## src/rtl/instr_queue.sv

```systemverilog
// Instruction FIFO between fetch and decode: buffers {pc, instr} pairs and drops the stale in-flight imem response after a flush.
// Optional same-cycle enq->deq bypass on an empty queue when INSTR_QUEUE_BYPASS_EN is defined.
module instr_queue #(
    parameter int DEPTH = 8,
    parameter int PTR_W = $clog2(DEPTH)
) (
    input  logic             clk,
    input  logic             rst,
    input  logic             flush,
    input  logic             imem_busy,
    input  logic             enq_valid,
    input  logic [31:0]      enq_pc,
    input  logic [31:0]      enq_instr,
    output logic             instr_full,
    output logic             deq_valid,
    input  logic             deq_ready,
    output logic [31:0]      deq_pc,
    output logic [31:0]      deq_instr,
    output logic [PTR_W:0]   count
);

    // state | meaning
    // RUN   | normal operation, pushes accepted
    // DRAIN | discard the next imem response (issued before the flush)
    typedef enum logic {RUN, DRAIN} state_t;

    localparam logic [PTR_W:0] FULL_CNT = (PTR_W+1)'(DEPTH);

    state_t           state, state_nxt;
    logic [63:0]      mem [DEPTH];
    logic [PTR_W-1:0] wr_ptr, rd_ptr;
    logic             bypass;
    logic             push, pop;

    assign instr_full = (count == FULL_CNT);

`ifdef INSTR_QUEUE_BYPASS_EN
    assign bypass = (count == '0) && (state == RUN) && !flush && enq_valid;
`else
    assign bypass = 1'b0;
`endif

    assign deq_valid = ((count != '0) && !flush) || bypass;
    assign deq_pc    = bypass ? enq_pc    : mem[rd_ptr][63:32];
    assign deq_instr = bypass ? enq_instr : mem[rd_ptr][31:0];

    // A bypassed entry consumed in the same cycle never touches storage.
    assign push = enq_valid && !instr_full && (state == RUN) && !flush
                  && !(bypass && deq_ready);
    assign pop  = (count != '0) && !flush && deq_ready;

    always_comb begin
        state_nxt = state;
        if (flush) begin
            state_nxt = imem_busy ? DRAIN : RUN;
        end else if (state == DRAIN && enq_valid) begin
            state_nxt = RUN;
        end
    end

    always_ff @(posedge clk) begin
        if (rst) begin
            state  <= RUN;
            wr_ptr <= '0;
            rd_ptr <= '0;
            count  <= '0;
        end else begin
            state <= state_nxt;
            if (flush) begin
                wr_ptr <= '0;
                rd_ptr <= '0;
                count  <= '0;
            end else begin
                if (push) wr_ptr <= wr_ptr + PTR_W'(1);
                if (pop)  rd_ptr <= rd_ptr + PTR_W'(1);
                case ({push, pop})
                    2'b10:   count <= count + (PTR_W+1)'(1);
                    2'b01:   count <= count - (PTR_W+1)'(1);
                    default: count <= count;
                endcase
            end
        end
    end

    always_ff @(posedge clk) begin
        if (push) mem[wr_ptr] <= {enq_pc, enq_instr};
    end

endmodule

```

## config.mk

```make
export PLATFORM = ihp-sg13g2
export DESIGN_NAME = instr_queue
export DESIGN_NICKNAME = d
export VERILOG_FILES = /design/src/rtl/instr_queue.sv
export SDC_FILE = /design/constraint.sdc
export NUM_CORES = 1
export LEC_CHECK = 0
export BUFFER_PORTS_ARGS = -buffer_cell sg13g2_buf_2
export CAP_MARGIN = 25
export CORE_ASPECT_RATIO = 1.5
export CORE_MARGIN = 35
export CORE_UTILIZATION = 40
export CTS_BUF_LIST = sg13g2_buf_8
export CTS_CLUSTER_DIAMETER = 150
export CTS_CLUSTER_SIZE = 6
export DETAILED_ROUTE_END_ITERATION = 10
export GPL_TIMING_DRIVEN = 0
export SLEW_MARGIN = 20
export SYNTH_ARGS = -nofsm -noshare
export SYNTH_HDL_FRONTEND = slang
export SYNTH_SLANG_ARGS = --single-unit
```

## constraint.sdc

```tcl
create_clock -name clk -period 2.6 [get_ports clk]
set_input_delay 0.52 -clock clk [delete_from_list [all_inputs] [get_ports clk]]
set_output_delay 0.52 -clock clk [all_outputs]
set_load 0.05 [all_outputs]
```

==> results of run 1 <==
[per-stage QoR]
step	worst slack, ns	TNS [ns]	instances	power [mW]	hold slack [ns]
6_report	0.196	0	2269	18.6	0.272
3_3_place_gp	0.412	0	2064	13.2	0.308
4_1_cts	0.00645	0	2269	18.7	0.214
2_1_floorplan	0.907	0	1990	12.9	0.299
5_1_grt	0.0207	0	2269	19.1	0.200
3_5_place_dp	-0.188	-14.41	2155	13.3	0.309
[flip-flops by register name (all words and copies together), names as in the netlist, named ones only]
signal  flops
mem       512
count       4
wr_ptr      3
state       1
rd_ptr      3
[power groups by stage]
stage | combinational (mW) | sequential, mW | clock [mW]
after floorplan | 1.10 | 11.8 | 0
after global placement | 1.41 | 11.8 | 0
after detailed placement | 1.43 | 11.9 | 0
after CTS | 1.45 | 11.8 | 5.46
after global routing | 1.54 | 11.8 | 5.76
final | 1.42 | 11.8 | 5.39
[worst paths after layout]
kind,end,slack [ns],depth (start not counted),start
max,mem[2][10],0.20,10,count[1]
min,state,0.27,2,rst
max reg2reg,mem[2][10],0.20,10,count[1]
min reg2reg,mem[3][61],0.31,1,mem[3][61]
[kinds of logic (layout without fill, tap and decap cells)]
kind of cell,count (synthesis),after routing,synth area share
other,1,526,0.000160
DFF,526,526,0.569
xor gates and xnor gates,5,5,0.00160
and+or+nand+nor,42,42,0.00993
AOI/OAI and AO/OA,10,10,0.00232
buffers and inverters,174,453,0.0778
muxes,707,707,0.340
[worst max-delay path: stages, from the launching register on]
cell and delay [ns]:
dfrbpq_1 0.22, buf_16 0.10, nor4_2 0.06, nand2b_2 0.12, buf_8 0.09, nor4_2 0.17, buf_16 0.14, buf_1 0.61
buf_16 0.23, buf_1 0.30, mux2_1 0.23
[layer usage]
metal | share of wire | wire length, um | track usage
Metal5 | 0 | 0 | 0
Metal4 | 0.0071 | 608 | 0.000353
Metal3 | 0.43 | 37100 | 0.105
Metal2 | 0.56 | 48100 | 0.167
[what timing repair did]
action	4_1_cts	5_1_grt
setup endpoints to repair	57	58
pin swaps	0	0
cloned	0	0
gates resized for setup	20	22
endpoints found under the hold margin	0	0
hold buffers	0	0
[cell type report]
class | count | area [um2]
tie | 526 | 3820
sequential | 526 | 25800
fill | 6069 | 58800
inverter | 5 | 36.3
buffer | 169 | 3500
multi-input combinational | 764 | 16000
timing repair buffer | 165 | 1440
clock inverter | 1 | 7.26
clock buffer | 113 | 2670
[layout by cell type, fill, tap and decap left out, drive strengths merged, types with 4 or more instances in the layout]
cell type | synthesis | layout
a21oi | 4 | 4
buf | 169 | 447
dfrbpq | 526 | 526
inv | 5 | 6
mux2 | 579 | 579
mux4 | 128 | 128
nand4 | 4 | 4
nor2 | 14 | 14
nor3 | 6 | 6
nor4 | 5 | 5
tiehi | 1 | 526
==> impl_metrics.csv, run 1 <==
group,metric,value,unit
critical_path,critPathArrivalTime,2.64,ns
grt,grt_pass1_wl,124000,um
floorplanning,rows,108,
critical_path,start_kind,"register",
sta,hold_viol,0,
finish,nets,2332,
power_and_ir_drop,ir_drop,5.07,mV
drt,drt_wl_total,85800,um
sta,slew_violations,0,
power_and_ir_drop,pwr-share-seq,0.633,
critical_path,cp_max_fo,8,
outcome,status,"finished with violations",
hold_path,hold_class,"in -> reg",
critical_path,worstSetupPathType,"reg -> reg",
clock_tree,cts_sinks,526,
clock_tree,cts_buffer_depth,3,
placement,dp_hpwl,64000,um
floorplanning,dieArea,166000,um2
synth,ys_seq_area_frac,0.569,
sta,drv_fanout,1,
synth,yosysWarnings,1,
drt,postRouteAntennaNets,0,
power_and_ir_drop,swShare,0.168,
finish,antennaDiodeCount,0,
sta,max_freq,416,MHz
drt,drtIter0Drc,385,
power_and_ir_drop,comb_power_share,0.076,
synth,netlist_area,45300,um2
sta,fin_worst_skew,0.0111,ns
critical_path,cp.required,2.84,ns
grt,grt_max_degree,17,
synth,synth_top_area_share,0.569,
finish,fin_util,0.475,
grt,grt_pass1_vias,15200,
floorplanning,start_util,0.404,
clock_tree,clk_pin_slew,0.03,ns
floorplanning,die_x,345,um
power_and_ir_drop,p_clk_frac,0.290,
sta,worst_pin_slew,0.809,ns
drt,dr.pass1.iters,4,
finish,area_growth,17.5,%
synth,synth_cells,1465,
grt,grt_usage,0.0668,
floorplanning,coreArea,112000,um2
synth,syn_avg_cell_area,30.9,um2
drt,vias,13200,
synth,synth_area_leaders,"dfrbpq_1, mux2_1, mux4_1",
finish,fin_area,53300,um2
synth,synth_common_cells,"mux2_1, dfrbpq_1, mux4_1, buf_1, buf_16",
grt,antenna_found_initial,0,
outcome,violations,"fanout limit",
power_and_ir_drop,p_sw,3.12,mW
sta,setup_violations,0,
synth,synth-seq-cells,526,
synth,synth_most_common_cell,"mux2_1",
sta,post-route-period-util,0.925,
clock_tree,cts-root-buf,"buf_8",
placement,numPortBuffers,74,
synth,synth_cell_types,37,
grt,overflow,0,
sta,rsz0062_at_grt,"no",
power_and_ir_drop,power.leakage,4060,nW
synth,synth_flop_cell,"dfrbpq_1",
clock_tree,clk_latency,0.37,ns
clock_tree,cts_buffers,105,
synth,synth_area_leader_cell,"dfrbpq_1",
clock_tree,cts_max_level,4,
placement,placed_area,50500,um2
clock_tree,cts_tree,"built",
drt,drc,0,
floorplanning,die_h,482,um
drt,vias_per_cell,5.82,
clock_tree,post-cts-setup-buffer-count,0,
sta,fin_crit,2.40,ns
drt,post_drt_wl_per_cell,37.8,um
run,maxCapViolations,0,
critical_path,end_kind,"register",
floorplanning,num_io_pins,140,
placement,place_congestion,0.504,
power_and_ir_drop,p_int,15.4,mW
finish,drive_above_1_share,0.141,
sta,slew_headroom,0.678,
power_and_ir_drop,pwr_density_cell,348,nW/um2
floorplanning,tap_cells,0,
No activity file was read; power rests on OpenSTA's default activity.
==> run 2: changes to the inputs <==
--- a/config.mk
+++ b/config.mk
@@ -15,7 +15,8 @@
 export CTS_CLUSTER_SIZE = 6
 export DETAILED_ROUTE_END_ITERATION = 10
 export GPL_TIMING_DRIVEN = 0
-export SLEW_MARGIN = 20
+export SKIP_CTS_REPAIR_TIMING = 1
+export SLEW_MARGIN = 5
 export SYNTH_ARGS = -nofsm -noshare
 export SYNTH_HDL_FRONTEND = slang
 export SYNTH_SLANG_ARGS = --single-unit
==> constraint.sdc (replaced) <==
create_clock -name clk -period 2.6 [get_ports clk]
set_input_delay 0.13 -clock clk [delete_from_list [all_inputs] [get_ports clk]]
set_output_delay 0.13 -clock clk [all_outputs]
set_load 0.05 [all_outputs]
==> run 2 against run 1 <==
Compared with the run above: the run still ends with fanout limit unresolved; flip-flop and latch count unchanged; clock power about the same; highest routed layer unchanged; critical path depth is the same; largest power group unchanged.
==> impl_metrics.csv, run 2 (synthesized netlist as in run 1, its figures left out) <==
group,metric,value,unit
critical_path,r2r_setup_slack,0.22,ns
sta,fin_crit,2.38,ns
finish,reg_top3,"mem x512, count x4",
critical_path,cp_max_fo,8,
sta,hold-worst-slack,0.0586,ns
placement,place_congestion,0.504,
clock_tree,cts_max_level,4,
finish,area_growth,17.7,%
floorplanning,die_h,482,um
clock_tree,cts_tree,"built",
critical_path,crit_path_max_incr_delay,0.59,ns
floorplanning,coreArea,112000,um2
finish,fin_util,0.476,
critical_path,critPathArrivalTime,2.62,ns
critical_path,crit_slowest_cell,"buf_1",
power_and_ir_drop,pwr_density_cell,348,nW/um2
outcome,violations,"fanout limit",
sta,fin_worst_skew,0.0109,ns
clock_tree,cts_buffers,105,
power_and_ir_drop,p_sw,3.12,mW
finish,nets,2345,
floorplanning,die_x,345,um
clock_tree,clk_pin_slew,0.03,ns
drt,route.metal4.wl,575,um
critical_path,start_kind,"register",
grt,grt_max_degree,17,
critical_path,worst_path_most_repeated_cell,"buf_16",
power_and_ir_drop,power.leakage,4050,nW
critical_path,critPathTopFamily,"buffers and inverters",
power_and_ir_drop,swShare,0.168,
power_and_ir_drop,pwr-share-seq,0.633,
floorplanning,dieArea,166000,um2
critical_path,crit_buf_inv,6,
floorplanning,rows,108,
placement,dp_hpwl,64000,um
critical_path,worstSetupPathType,"reg -> reg",
drt,postRouteAntennaNets,0,
floorplanning,start_util,0.404,
finish,antennaDiodeCount,0,
finish,final_common_cell,"mux2_1",
run,maxCapViolations,0,
sta,max_freq,420,MHz
drt,post_drt_wl_per_cell,37.7,um
clock_tree,cts_buffer_depth,3,
grt,grt_pass1_vias,15200,
power_and_ir_drop,p_int,15.4,mW
clock_tree,cts-root-buf,"buf_8",
power_and_ir_drop,p_clk_frac,0.290,
drt,route.layer.metal2.wl,48300,um
finish,largest_reg_flops,512,
grt,antenna_found_initial,0,
drt,drt_wl_total,86000,um
floorplanning,tap_cells,0,
finish,drive_above_1_share,0.128,
clock_tree,cts_sinks,526,
drt,dr_wl_metal3,37100,um
sta,setup_violations,0,
finish,largest_register,"mem",
power_and_ir_drop,comb_power_share,0.077,
drt,vias_per_cell,5.81,
critical_path,cp.required,2.84,ns
placement,numPortBuffers,74,
sta,slew_violations,0,
sta,slew_headroom,0.687,
outcome,status,"finished with violations",
finish,instances_no_fill,2282,
grt,grt_usage,0.0668,
finish,layout_common_cells,"mux2_1, dfrbpq_1, tiehi, buf_1, mux4_1",
critical_path,r2r-start,"count[1]",
sta,worst_pin_slew,0.786,ns
sta,post-route-period-util,0.916,
drt,drc,0,
critical_path,end_kind,"register",
drt,dr.pass1.iters,4,
hold_path,hold_class,"in -> reg",
sta,rsz0062_at_grt,"no",
sta,drv_fanout,1,
clock_tree,clk_latency,0.37,ns
drt,vias,13300,
sta,hold_viol,0,
power_and_ir_drop,ir_drop,5.08,mV
critical_path,startpoint,"count[1]",
floorplanning,num_io_pins,140,
drt,drtIter0Drc,414,
grt,overflow,0,
hold_path,hp-start,"enq_pc[10]",
critical_path,crit_chain,"buf_16 > nor4_2 > nand2b_2 > buf_8 > nor4_2 > buf_16 > buf_1 > buf_16 > buf_1 > mux2_1",
grt,grt_pass1_wl,124000,um
placement,dp_cells,2155,
run 2: changes by cell type in the layout (fill, tap and decap cells not counted), sizes merged:
cell / change
dlygate4sd3: +13
run 2: metal layers:
metal | part of all wire | vias to the layer above | global-route usage
Metal1 | - | 7075 | -
Metal2 | 0.56 | 6130 | 0.167
Metal3 | 0.43 | 55 | 0.105
Metal4 | 0.0067 | 0 | 0.000631
Metal5 | 0 | - | 0
run 2: worst register-to-register path: stages (launching register included):
cell      delay [ns]
dfrbpq_1        0.22
buf_16          0.10
nor4_2          0.06
nand2b_2        0.12
buf_8           0.09
nor4_2          0.17
buf_16          0.13
buf_1           0.59
buf_16          0.23
buf_1           0.30
mux2_1          0.24
run 2: final cells by class:
type                    count  area, um2
flip-flops and latches    526      25800
clock buffers             113       2670
clock inverters             1       7.26
fillers                  6069      58700
tie cells                 526       3820
inverters                   5       36.3
plain buffers             169       3490
multi-input cells         764      16000
repair buffers            178       1550
run 2: final timing paths:
kind                end  cells after the start
max          mem[2][10]                     10
min          mem[1][42]                      2
max reg2reg  mem[2][10]                     10
min reg2reg  mem[3][61]                      1
run 2: power by group through the flow:
stage	registers (mW)	logic, mW	clock network, mW
2_1_floorplan	11.8	1.10	0
3_3_place_gp	11.8	1.41	0
3_5_place_dp	11.9	1.43	0
4_1_cts	11.8	1.45	5.46
5_1_grt	11.8	1.56	5.76
6_report	11.8	1.43	5.39
run 2: through the flow:
| step | power, mW | cell area (um2) | TNS, ns | worst slack [ns] |
|---|---|---|---|---|
| after floorplan | 12.9 | 49100 | 0 | 0.907 |
| after global placement | 13.2 | 49800 | 0 | 0.802 |
| after detailed placement | 13.3 | 50500 | 0 | 0.159 |
| after CTS | 18.7 | 53100 | -1.61 | -0.143 |
| after global routing | 19.1 | 53400 | 0 | 0.00671 |
| final | 18.6 | 53400 | 0 | 0.218 |
